--- src/rtl/sweep_sequencer.sv ---
// ============================================================================
//  Module   : sweep_sequencer
//  Brief    : Stepped-frequency sweep controller: DDS write, settle, measure,
//             and stream out one tagged amplitude/phase result per point.
//  Revision : 1.0  initial release
// ============================================================================
`default_nettype none

module sweep_sequencer #(
   parameter int FWORD_W  = 32,
   parameter int RES_W    = 32,
   parameter int CNT_W    = 16,
   parameter int SETTLE_W = 24,
   parameter int TIMEOUT  = 1 << 20
) (
   input  logic                clk,
   input  logic                rst,
   input  logic                start,
   input  logic                abort,
   input  logic [FWORD_W-1:0]  cfg_start_fword,
   input  logic [FWORD_W-1:0]  cfg_step_fword,
   input  logic [CNT_W-1:0]    cfg_points,
   input  logic [SETTLE_W-1:0] cfg_settle,
   output logic [FWORD_W-1:0]  dds_fword,
   output logic                dds_wen,
   output logic                meas_start,
   input  logic                meas_done,
   input  logic [RES_W-1:0]    meas_amp,
   input  logic [RES_W-1:0]    meas_phase,
   output logic                res_valid,
   input  logic                res_ready,
   output logic [CNT_W-1:0]    res_index,
   output logic [FWORD_W-1:0]  res_fword,
   output logic [RES_W-1:0]    res_amp,
   output logic [RES_W-1:0]    res_phase,
   output logic                res_err,
   output logic                busy,
   output logic                done
);

   localparam int TO_W = (TIMEOUT > 1) ? $clog2(TIMEOUT) : 1;
   localparam logic [TO_W-1:0] TO_LAST = TO_W'(TIMEOUT - 1);

   typedef enum logic [2:0] {
      S_IDLE   = 3'd0,
      S_LOAD   = 3'd1,
      S_SETTLE = 3'd2,
      S_MEAS   = 3'd3,
      S_WAIT   = 3'd4,
      S_OUT    = 3'd5
   } state_t;

   state_t              state;
   logic [FWORD_W-1:0]  fword;
   logic [FWORD_W-1:0]  step;
   logic [CNT_W-1:0]    index;
   logic [CNT_W-1:0]    points;
   logic [SETTLE_W-1:0] settle;
   logic [SETTLE_W-1:0] settle_cnt;
   logic [TO_W-1:0]     to_cnt;

   always_ff @(posedge clk or posedge rst) begin
      if (rst) begin
         state      <= S_IDLE;
         fword      <= '0;
         step       <= '0;
         index      <= '0;
         points     <= '0;
         settle     <= '0;
         settle_cnt <= '0;
         to_cnt     <= '0;
         dds_fword  <= '0;
         dds_wen    <= 1'b0;
         meas_start <= 1'b0;
         res_valid  <= 1'b0;
         res_index  <= '0;
         res_fword  <= '0;
         res_amp    <= '0;
         res_phase  <= '0;
         res_err    <= 1'b0;
         busy       <= 1'b0;
         done       <= 1'b0;
      end else begin
         // Strobes default low; each is raised only on the transition that owns it.
         dds_wen    <= 1'b0;
         meas_start <= 1'b0;
         done       <= 1'b0;
         if (abort) begin
            state     <= S_IDLE;
            res_valid <= 1'b0;
            busy      <= 1'b0;
         end else begin
            case (state)
               S_IDLE: begin
                  if (start) begin
                     if (cfg_points != '0) begin
                        fword     <= cfg_start_fword;
                        step      <= cfg_step_fword;
                        points    <= cfg_points;
                        settle    <= cfg_settle;
                        index     <= '0;
                        dds_fword <= cfg_start_fword;
                        dds_wen   <= 1'b1;
                        busy      <= 1'b1;
                        state     <= S_LOAD;
                     end else begin
                        done <= 1'b1;
                     end
                  end
               end
               S_LOAD: begin
                  settle_cnt <= settle;
                  state      <= S_SETTLE;
               end
               S_SETTLE: begin
                  if (settle_cnt == '0) begin
                     meas_start <= 1'b1;
                     state      <= S_MEAS;
                  end else begin
                     settle_cnt <= settle_cnt - 1'b1;
                  end
               end
               S_MEAS: begin
                  to_cnt <= '0;
                  state  <= S_WAIT;
               end
               S_WAIT: begin
                  // A completion in the final timeout cycle still wins.
                  if (meas_done) begin
                     res_amp   <= meas_amp;
                     res_phase <= meas_phase;
                     res_err   <= 1'b0;
                     res_index <= index;
                     res_fword <= fword;
                     res_valid <= 1'b1;
                     state     <= S_OUT;
                  end else if (to_cnt == TO_LAST) begin
                     res_amp   <= '0;
                     res_phase <= '0;
                     res_err   <= 1'b1;
                     res_index <= index;
                     res_fword <= fword;
                     res_valid <= 1'b1;
                     state     <= S_OUT;
                  end else begin
                     to_cnt <= to_cnt + 1'b1;
                  end
               end
               S_OUT: begin
                  if (res_ready) begin
                     res_valid <= 1'b0;
                     if (index == points - 1'b1) begin
                        done  <= 1'b1;
                        busy  <= 1'b0;
                        state <= S_IDLE;
                     end else begin
                        fword     <= fword + step;
                        index     <= index + 1'b1;
                        dds_fword <= fword + step;
                        dds_wen   <= 1'b1;
                        state     <= S_LOAD;
                     end
                  end
               end
               default: begin
                  state <= S_IDLE;
                  busy  <= 1'b0;
               end
            endcase
         end
      end
   end

endmodule

`default_nettype wire

--- config.mk ---
export PLATFORM = asap7
export DESIGN_NAME = sweep_sequencer
export DESIGN_NICKNAME = d
export VERILOG_FILES = /design/src/rtl/sweep_sequencer.sv
export SDC_FILE = /design/constraint.sdc
export NUM_CORES = 1
export LEC_CHECK = 0
export BUFFER_PORTS_ARGS = -buffer_cell BUFx2_ASAP7_75t_R
export CAP_MARGIN = 20
export CORE_ASPECT_RATIO = 0.9
export CORE_UTILIZATION = 53
export CORNER = WC
export CTS_BUF_LIST = BUFx8_ASAP7_75t_R
export CTS_CLUSTER_SIZE = 12
export DETAILED_ROUTE_END_ITERATION = 8
export GPL_TIMING_DRIVEN = 0
export HOLD_SLACK_MARGIN = 15.0
export PLACE_DENSITY = 0.79
export RECOVER_POWER = 50
export SLEW_MARGIN = 20
export SYNTH_ARGS = -nofsm -noshare
export SYNTH_HDL_FRONTEND = slang
export SYNTH_SLANG_ARGS = --single-unit
--- constraint.sdc ---
# times in ps, capacitances in fF
create_clock -name clk -period 2000 [get_ports clk]
set_clock_uncertainty 15 [all_clocks]
set_input_delay 600 -clock clk [delete_from_list [all_inputs] [get_ports clk]]
set_output_delay 600 -clock clk [all_outputs]
set_load 1 [all_outputs]
==> results of run 1 <==
[cell usage after synthesis (all sizes together)]
library cell / number / area (um^2)
OAI21: 37 / 4.32
OA31: 5 / 1.09
AO221: 10 / 1.46
AO21: 156 / 13.6
AOI221: 2 / 0.408
AND4: 30 / 3.06
NOR2: 34 / 2.97
OR4: 17 / 1.74
INV: 242 / 10.6
FA: 1 / 0.204
OR5: 3 / 0.350
DFFASRHQN: 285 / 108
AND2: 46 / 4.02
AND5: 5 / 0.583
OAI22: 26 / 3.79
AND3: 62 / 5.42
XOR2: 47 / 7.54
OA21: 173 / 17.7
OR3: 24 / 2.10
XNOR2: 35 / 5.61
OA33: 1 / 0.146
AOI22: 13 / 1.90
AO22: 28 / 3.67
MAJ: 21 / 2.76
OA211: 18 / 2.10
OA22: 10 / 1.46
AO31: 1 / 0.233
NAND2: 103 / 9.01
OA222: 2 / 0.350
AO32: 80 / 9.33
BUF: 203 / 14.8
NOR3: 2 / 0.321
AOI21: 28 / 3.27
TIEHI: 1 / 0.0437
NAND3: 7 / 1.12
AOI211: 6 / 1.05
OR2: 27 / 2.36
AO211: 3 / 0.700
[layout by cell type (no fill, tap or decap), drive strengths merged, types with 17 or more instances in the layout]
master       n
BUF        577
DFFASRHQN  285
TIEHI      285
INV        259
OA21       173
AO21       156
NAND2      103
AO32        80
AND3        62
XOR2        47
AND2        46
OAI21       37
XNOR2       35
NOR2        34
AND4        30
AOI21       28
AO22        28
OR2         27
OAI22       26
OR3         24
MAJ         21
OA211       18
OR4         17
[critical path, cell delays in order]
cell	delay, ps
BUFx2	24
INVx1	216
BUFx2	205
BUFx2	151
BUFx2	171
[metrics by stage]
stage / instances / hold WS, ps / instance area (um^2)
floorplan: 2078 / 64.7 / 262
global placement: 2550 / 69.9 / 290
detailed placement: 2557 / 70.3 / 292
CTS: 2619 / 70.8 / 301
global route: 2619 / 76.0 / 299
finish: 2619 / 72.0 / 299
[flip-flops by register name, summed over array words and instances, names as in the netlist, 16 cells and up]
signal / cells
fword: 32
res_amp: 32
res_fword: 32
res_phase: 32
step: 32
settle: 24
settle_cnt: 24
to_cnt: 20
index: 16
points: 16
res_index: 16
[worst paths after layout]
check                                    start           to  cells past startpoint
worst max-delay path                       rst    fword[20]                      5
worst min-delay path                to_cnt[19]   to_cnt[19]                      1
worst max register to register       to_cnt[1]    res_valid                     10
worst min register to register      to_cnt[19]   to_cnt[19]                      1
max in group clk                cfg_points[14]    fword[24]                     12
min in group asynchronous                  rst  res_amp[12]                      2
[layout make-up]
class	count	share of cell area (%)
plain buffers	203	4.96
clock buffers	45	2.63
clock inverters	17	0.303
inverters	242	3.54
multi-input cells	1063	38.7
flip-flops and latches	285	36.2
well taps	150	1.46
tie cells	285	4.17
repair buffers	329	8.03
[kinds of logic (layout without fill, tap and decap cells)]
group                    Yosys count  after routing  share of synthesized area [%]
flip-flops                       285            285                           43.3
AO/OA/AOI/OAI                    599            599                           26.7
adder cells (fa/ha/maj)           22             22                           1.19
buffers and inverters            445            836                           10.2
AND/OR/NAND/NOR                  360            360                           13.3
XOR/XNOR                          82             82                           5.28
other                              1            285                         0.0175
[metal layers]
metal | vias to the layer above | routed length (um) | global-route usage (%)
M1 | 7110 | - | -
M2 | 10800 | 2190 | 32.9
M3 | 1824 | 2950 | 25.9
M4 | 277 | 1030 | 4.92
M5 | 2 | 264 | 3.42
M6 | 0 | 0 | 0
M7 | - | 0 | 0
[power groups by stage]
| stage | registers (mW) | clock network, mW | logic, mW |
|---|---|---|---|
| after CTS | 0.252 | 0.110 | 0.495 |
| after global placement | 0.255 | 0 | 0.486 |
| final | 0.253 | 0.110 | 0.497 |
| after detailed placement | 0.255 | 0 | 0.493 |
| after global routing | 0.256 | 0.115 | 0.518 |
| after floorplan | 0.250 | 0 | 0.403 |
==> flow_summary.ini, run 1 <==
[status]
status = finished, violations left
violations = max-slew violations

[route]
avgViaCountPerCell = 7.65
finalWirelength_mm = 6.43
drtIter0Drc = 573
wire_per_inst_um = 2.46
dr_total_vias = 20000
ant_nets = 0
drt_pass1_iterations = 5
drc_errors = 0

[synth]
synthCells = 1794
netlist_area_um2 = 249
syn_area_per_cell_um2 = 0.139
yosysSeqAreaShare_pct = 43.3
synth_seq_cells = 285
synth_warnings = 1
synth_cell_types = 39

[final_layout]
post-route-util_pct = 64.8
multiInputGateArea_um2 = 116
register_area_um2 = 108
drive_gt1_share_pct = 39.3
antennaDiodeCount = 0
nets = 2621
area_delta_synth_final_pct = 19.9
nFillCells = 2408

[timing]
fin_ws_ps = 716
finalCritPeriodShare_pct = 64.2
tightest_slew_ps = 522
post-route-min-period_ps = 1284
slew_violations = 41
grt_setup_unrepaired = no
final-hold-violation-count = 0
fin_setup_tns_ps = 0
fmax_ghz = 0.779
slew_headroom_pct = -63.0
setup_viol = 0

[cts]
cts_tree = done
ctsHoldBuffers = 0
postCtsSetupRepairBufs = 0
numCtsBuffers = 37
cts_root_buf = BUFx8
cts-htree-levels = 2
clk_latency_ps = 123
clk_pin_slew_ps = 22
cts_resized = 0
clkSinkCount = 285
clockBufferDepth = 3

[die]
initial_core_util_pct = 54.0
num_rows = 75
design.portCount = 324
die-height_um = 22.6
die_area_um2 = 561
core_area_um2 = 461
fp.dieW_um = 24.9

[global_routing]
grtUsageTotal_pct = 13.6
grt_pass1_vias = 17800
grt_pass1_wl_mm = 9.71
grt_start_max_net_pins = 43
overflow = 0

[placed_design]
dpl.hpwl_mm = 4.93
place_congestion = 0.608
dpl_worst_slack_ps = 797
io_buffer_count = 322

[power_and_ir_drop]
clkPwrFrac_pct = 12.7
power_frac_seq_pct = 29.4
finalPower_mw = 0.860
p_sw_share_pct = 37.8
intPower_mw = 0.532
switchingPower_mw = 0.325
combPwrFrac_pct = 57.8
irDropWorstVdd_mv = 0.919
power_leakage_nw = 2810
powerDensity_mw_per_mm2 = 2880

[run]
maxCapViolations = 0

[worst_setup_path]
r2r_setup_slack_ps = 1209
worst-path-max-fanout = 42
arrival_ps = 1415
worst_setup_path_end_kind = asynchronous set/reset pin
worstPathRequired_ps = 2131
crit_path_start_kind = primary input
path_class = primary input to asynchronous set/reset pin

[hold_path]
hold_class = register to register
(Power assumes the default switching activity.)
==> run 2, diff against run 1 <==
--- a/config.mk
+++ b/config.mk
@@ -8,14 +8,14 @@
 export BUFFER_PORTS_ARGS = -buffer_cell BUFx2_ASAP7_75t_R
 export CAP_MARGIN = 20
 export CORE_ASPECT_RATIO = 0.9
-export CORE_UTILIZATION = 53
+export CORE_UTILIZATION = 59
 export CORNER = WC
 export CTS_BUF_LIST = BUFx8_ASAP7_75t_R
 export CTS_CLUSTER_SIZE = 12
 export DETAILED_ROUTE_END_ITERATION = 8
 export GPL_TIMING_DRIVEN = 0
 export HOLD_SLACK_MARGIN = 15.0
-export PLACE_DENSITY = 0.79
+export PLACE_DENSITY = 0.83
 export RECOVER_POWER = 50
 export SLEW_MARGIN = 20
 export SYNTH_ARGS = -nofsm -noshare
==> constraint.sdc (replaced) <==
# times in ps, capacitances in fF
create_clock -name clk -period 1310 [get_ports clk]
set_clock_uncertainty 15 [all_clocks]
set_input_delay 393 -clock clk [delete_from_list [all_inputs] [get_ports clk]]
set_output_delay 393 -clock clk [all_outputs]
set_load 1 [all_outputs]
==> flow_summary.ini, run 2 (synthesis gave the netlist of run 1 again) <==
[status]
status = finished, violations left
violations = max-slew violations

[timing]
setup_viol = 0
tightest_slew_ps = 377
finalCritPeriodShare_pct = 77.0
post-route-min-period_ps = 1009
fin_ws_ps = 301
grt_setup_unrepaired = no
slew_headroom_pct = -17.9
fmax_ghz = 0.991
hold_slack_ps = 73.0
final-hold-violation-count = 0
slew_violations = 31

[placed_design]
dpl.hpwl_mm = 4.85
place_congestion = 0.609
dp.cells = 2549
dpl_worst_slack_ps = 320
io_buffer_count = 322

[final_layout]
multiInputGateArea_um2 = 116
mostFrequentLayoutCell = BUFx2
nets = 2620
drive_gt1_share_pct = 39.3
antennaDiodeCount = 0
register_area_um2 = 108
nFillCells = 2056
layout_common_cells = BUFx2 (527), DFFASRHQNx1 (285), TIEHIx1 (285)
area_delta_synth_final_pct = 20.0
post-route-util_pct = 72.3
instances_no_fill = 2610

[route]
avgViaCountPerCell = 7.64
drc_errors = 0
finalWirelength_mm = 6.29
wire_per_inst_um = 2.41
drtIter0Drc = 533
dr_total_vias = 19900
ant_nets = 0
drt_pass1_iterations = 4

[run]
maxCapViolations = 0

[global_routing]
grt_start_max_net_pins = 45
grtUsageTotal_pct = 14.6
busiest_layer = M2
grtUsagem4_pct = 4.77
grt_pass1_wl_mm = 9.54
use_m3_pct = 28.4
overflow = 0
grt_use_m2_pct = 34.9
grt_pass1_vias = 18100

[cts]
clk_latency_ps = 120
clkSinkCount = 285
ctsHoldBuffers = 0
cts-htree-levels = 2
clockBufferDepth = 3
numCtsBuffers = 36
cts_resized = 0
cts_tree = done
postCtsSetupRepairBufs = 0
clk_pin_slew_ps = 22
cts_root_buf = BUFx8

[worst_setup_path]
path_class = primary input to asynchronous set/reset pin
worst_setup_path_end_kind = asynchronous set/reset pin
worstPathRequired_ps = 1436
worst-path-max-fanout = 42
slowest_stage = BUFx2
max_stage_delay_ps = 183
crit_path_start_kind = primary input
cpMostUsedCell = BUFx2
arrival_ps = 1135
crit_family = buffers and inverters
path_buf_inv = 6
cp_cell_sequence = BUFx2, INVx1, BUFx2, BUFx2, BUFx16f, BUFx16f

[die]
design.portCount = 324
num_rows = 71
fp.dieW_um = 23.7
die_area_um2 = 509
initial_core_util_pct = 60.2
core_area_um2 = 414
die-height_um = 21.5

[power_and_ir_drop]
powerDensity_mw_per_mm2 = 4390
finalPower_mw = 1.31
irDropWorstVdd_mv = 2.00
power_leakage_nw = 2830

[hold_path]
hold_class = register to register
-- run 2: cell types whose count changed in the layout (fill, tap and decap cells not counted), sizes merged --
cell	delta
BUF	+2
INV	-3
-- run 2: final timing paths --
kind                               start       endpoint  slack [ps]  cells past startpoint
setup / recovery                     rst  res_fword[20]         301                      6
hold / removal                to_cnt[19]     to_cnt[19]          73                      1
setup reg to reg               to_cnt[1]      res_valid         532                     10
hold reg to reg               to_cnt[19]     to_cnt[19]          73                      1
max in group clk           cfg_points[6]      fword[24]         423                     12
min in group asynchronous            rst  res_phase[24]         361                      2
-- run 2: power breakdown --
part	switching (mW)	leakage [nW]	internal (mW)
Combinational	0.363	1990	0.394
Clock	0.0710	161	0.0963
Sequential	0.0604	682	0.325
-- run 2: per-stage QoR --
| step | TNS, ps | cell area [um^2] |
|---|---|---|
| final | 0 | 299 |
| after global routing | 0 | 299 |
| after CTS | 0 | 301 |
| after detailed placement | 0 | 292 |
| after global placement | -1224 | 289 |
| after floorplan | 0 | 262 |
-- run 2: layer usage --
layer  wire [um]  vias up
M1             -     7108
M2          2040    10800
M3          2920     1801
M4          1050      263
M5           258       16
M6            11        2
M7             5        -
-- run 2: layout make-up --
class | count | share of cell area, %
clock buffer | 47 | 2.75
tie | 285 | 4.17
tap | 142 | 1.38
clock inverter | 14 | 0.224
sequential | 285 | 36.1
timing repair buffer | 329 | 8.18
buffer | 203 | 4.96
inverter | 242 | 3.54
multi-input combinational | 1063 | 38.7
==> run 3, diff against run 2 <==
--- a/config.mk
+++ b/config.mk
@@ -5,17 +5,18 @@
 export SDC_FILE = /design/constraint.sdc
 export NUM_CORES = 1
 export LEC_CHECK = 0
+export ABC_AREA = 1
 export BUFFER_PORTS_ARGS = -buffer_cell BUFx2_ASAP7_75t_R
 export CAP_MARGIN = 20
 export CORE_ASPECT_RATIO = 0.9
-export CORE_UTILIZATION = 59
+export CORE_UTILIZATION = 53
 export CORNER = WC
 export CTS_BUF_LIST = BUFx8_ASAP7_75t_R
 export CTS_CLUSTER_SIZE = 12
 export DETAILED_ROUTE_END_ITERATION = 8
 export GPL_TIMING_DRIVEN = 0
 export HOLD_SLACK_MARGIN = 15.0
-export PLACE_DENSITY = 0.83
+export PLACE_DENSITY = 0.79
 export RECOVER_POWER = 50
 export SLEW_MARGIN = 20
 export SYNTH_ARGS = -nofsm -noshare
==> constraint.sdc (replaced) <==
# times in ps, capacitances in fF
create_clock -name clk -period 878 [get_ports clk]
set_clock_uncertainty 15 [all_clocks]
set_input_delay 263.4 -clock clk [delete_from_list [all_inputs] [get_ports clk]]
set_output_delay 263.4 -clock clk [all_outputs]
set_load 1 [all_outputs]
==> flow_summary.ini, run 3 <==
[worst_setup_path]
arrival_ps = 829
path_class = register to register
path_buf_inv = 5
max_stage_delay_ps = 110
r2r-start = state[0]
crit_path_start = state[0]
crit_cells = 11
crit_end = index[11]
crit_path_start_kind = register
worst-path-max-fanout = 10
r2r_end = index[11]
cp_cell_sequence = INVx1, NAND2x1, NOR2x1, INVx1, AO21x1, NOR2x1, INVx1, BUFx2, BUFx4, OAI21x1, OAI21x1
slowest_stage = DFFASRHQNx1
worst_setup_path_end_kind = register
worstRegToRegCells = 11
crit_family = buffers and inverters
worstPathRequired_ps = 945
cpMostUsedCell = INVx1
r2r_setup_slack_ps = 116

[synth]
synth_common_cells = INVx1 (317), DFFASRHQNx1 (285), NOR2x1 (245), AO21x1 (202), OAI21x1 (176)
yosysTopAreaCellShare_pct = 41.7
synth_warnings = 1
syn_area_per_cell_um2 = 0.136
synthFlopType = DFFASRHQNx1
synth_most_common_cell = INVx1
synthCells = 1906
netlist_area_um2 = 259
yosysSeqAreaShare_pct = 41.7
synth_cell_types = 43
synth_seq_cells = 285
ys_async_sr_fraction_pct = 100
synth.area.top_cells = DFFASRHQNx1 (42%), NOR2x1 (8.3%), OAI21x1 (7.9%)
synth_top_area_cell = DFFASRHQNx1

[cts]
ctsHoldBuffers = 0
clockBufferDepth = 3
clk_latency_ps = 123
numCtsBuffers = 37
postCtsSetupRepairBufs = 0
clkSinkCount = 285
cts-htree-levels = 2
cts_tree = done
cts_resized = 0
clk_pin_slew_ps = 22
cts_root_buf = BUFx8

[global_routing]
grt_pass1_vias = 17700
grt_use_m2_pct = 30.1
grt_pass1_wl_mm = 9.35
grtUsagem4_pct = 3.29
use_m3_pct = 24.4
busiest_layer = M2
grtUsageTotal_pct = 12.4
grt_start_max_net_pins = 76
overflow = 0

[run]
maxCapViolations = 0

[final_layout]
design_area_um2 = 310
nFillCells = 2558
mostFrequentLayoutCell = BUFx2
register_area_um2 = 108
drive_gt1_share_pct = 28.8
layout_common_cells = BUFx2 (378), INVx1 (330), DFFASRHQNx1 (285), TIEHIx1 (285), NOR2x1 (245)
multiInputGateArea_um2 = 130
nets = 2730
instances_no_fill = 2736
antennaDiodeCount = 0
area_delta_synth_final_pct = 19.5

[die]
fp.dieW_um = 25.3
core_area_um2 = 484
die-height_um = 23.0
num_rows = 77
die_area_um2 = 582
initial_core_util_pct = 53.6
design.portCount = 324

[timing]
tightest_slew_ps = 676
fin_ws_ps = 116
fmax_ghz = 1.31
setup_viol = 0
slew_headroom_pct = -111
post-route-min-period_ps = 762
finalCritPeriodShare_pct = 86.8
grt_setup_unrepaired = no
hold_slack_ps = 69.9
final-hold-violation-count = 0
slew_violations = 126

[route]
m2_length_mm = 2.20
drtIter0Drc = 314
drt_pass1_iterations = 4
wl_m4_um = 724
wire_per_inst_um = 2.20
avgViaCountPerCell = 6.98
ant_nets = 0
drc_errors = 0
dr_total_vias = 19100
finalWirelength_mm = 6.03
m3_length_mm = 2.83

[placed_design]
placed_cell_area_um2 = 302
dpl_worst_slack_ps = 70.6
dp.cells = 2670
io_buffer_count = 322
dpl.hpwl_mm = 4.75
place_congestion = 0.599

[power_and_ir_drop]
powerDensity_mw_per_mm2 = 5930
clkPwrFrac_pct = 13.7
p_sw_share_pct = 41.7
combPwrFrac_pct = 55.4
intPower_mw = 1.07
finalPower_mw = 1.84
irDropWorstVdd_mv = 1.97
power_frac_seq_pct = 30.9
switchingPower_mw = 0.767
power_leakage_nw = 2980

[status]
status = finished, violations left
violations = max-slew violations

[hold_path]
hold_class = register to register
[run 3: changes by cell type after synthesis, moves of 47 or more]
cell,before,now
BUFx2,200,56
OA21x2,173,41
AO22x2,0,49
INVx1,242,317
AO32x1,80,1
AND3x1,62,15
NOR2x1,34,245
OAI21x1,37,176
[run 3: logic make-up after synthesis]
group / synth area share [%]
compound gates: 24.0
buf+inv: 8.28
fa+ha+maj: 0.433
flops: 41.7
xor+xnor: 5.57
other cells: 0.0169
simple gates: 20.1
[run 3: area by class of cell]
class,instances,share of cell area (%)
flip-flops and latches,285,34.9
well taps,154,1.45
clock buffers,45,2.54
inverters,320,4.57
tie cells,285,4.02
repair buffers,326,7.92
multi-input cells,1217,41.9
clock inverters,21,0.367
plain buffers,83,2.37
[run 3: worst register-to-register path: stages (launching register included)]
cell,delay (ps)
DFFASRHQNx1,110
INVx1,36
NAND2x1,40
NOR2x1,76
INVx1,112
AO21x1,59
NOR2x1,34
INVx1,40
BUFx2,75
BUFx4,81
OAI21x1,30
OAI21x1,15
[run 3: worst min path at each step]
stage / from / to / slack (ps) / depth (start not counted)
floorplan: to_cnt[8] / to_cnt[8] / 64 / 1
global placement: to_cnt[8] / to_cnt[8] / 66 / 1
detailed placement: to_cnt[8] / to_cnt[8] / 70 / 1
CTS: to_cnt[8] / to_cnt[8] / 70 / 1
global route: to_cnt[8] / to_cnt[8] / 71 / 1
finish: to_cnt[8] / to_cnt[8] / 70 / 1
[run 3: metrics by stage]
stage / setup TNS (ps) / util [%]
global route: 0 / 64.0
floorplan: 0 / -
finish: 0 / 64.0
detailed placement: 0 / 62.3
global placement: -4333 / 61.9
CTS: 0 / 64.2
[run 3: power by group through the flow]
stage / Combinational [mW] / Clock [mW] / Sequential (mW)
2_1_floorplan: 0.842 / 0 / 0.557
3_3_place_gp: 1.00 / 0 / 0.572
3_5_place_dp: 1.01 / 0 / 0.573
4_1_cts: 1.02 / 0.253 / 0.568
5_1_grt: 1.07 / 0.265 / 0.578
6_report: 1.02 / 0.252 / 0.569
[run 3: routing by layer]
layer  part of all wire [%]  vias to the layer above
M6                        0                        0
M1                        -                     7105
M5                      4.5                        0
M2                       36                    10400
M4                       12                      281
M3                       47                     1325
M7                        0                        -
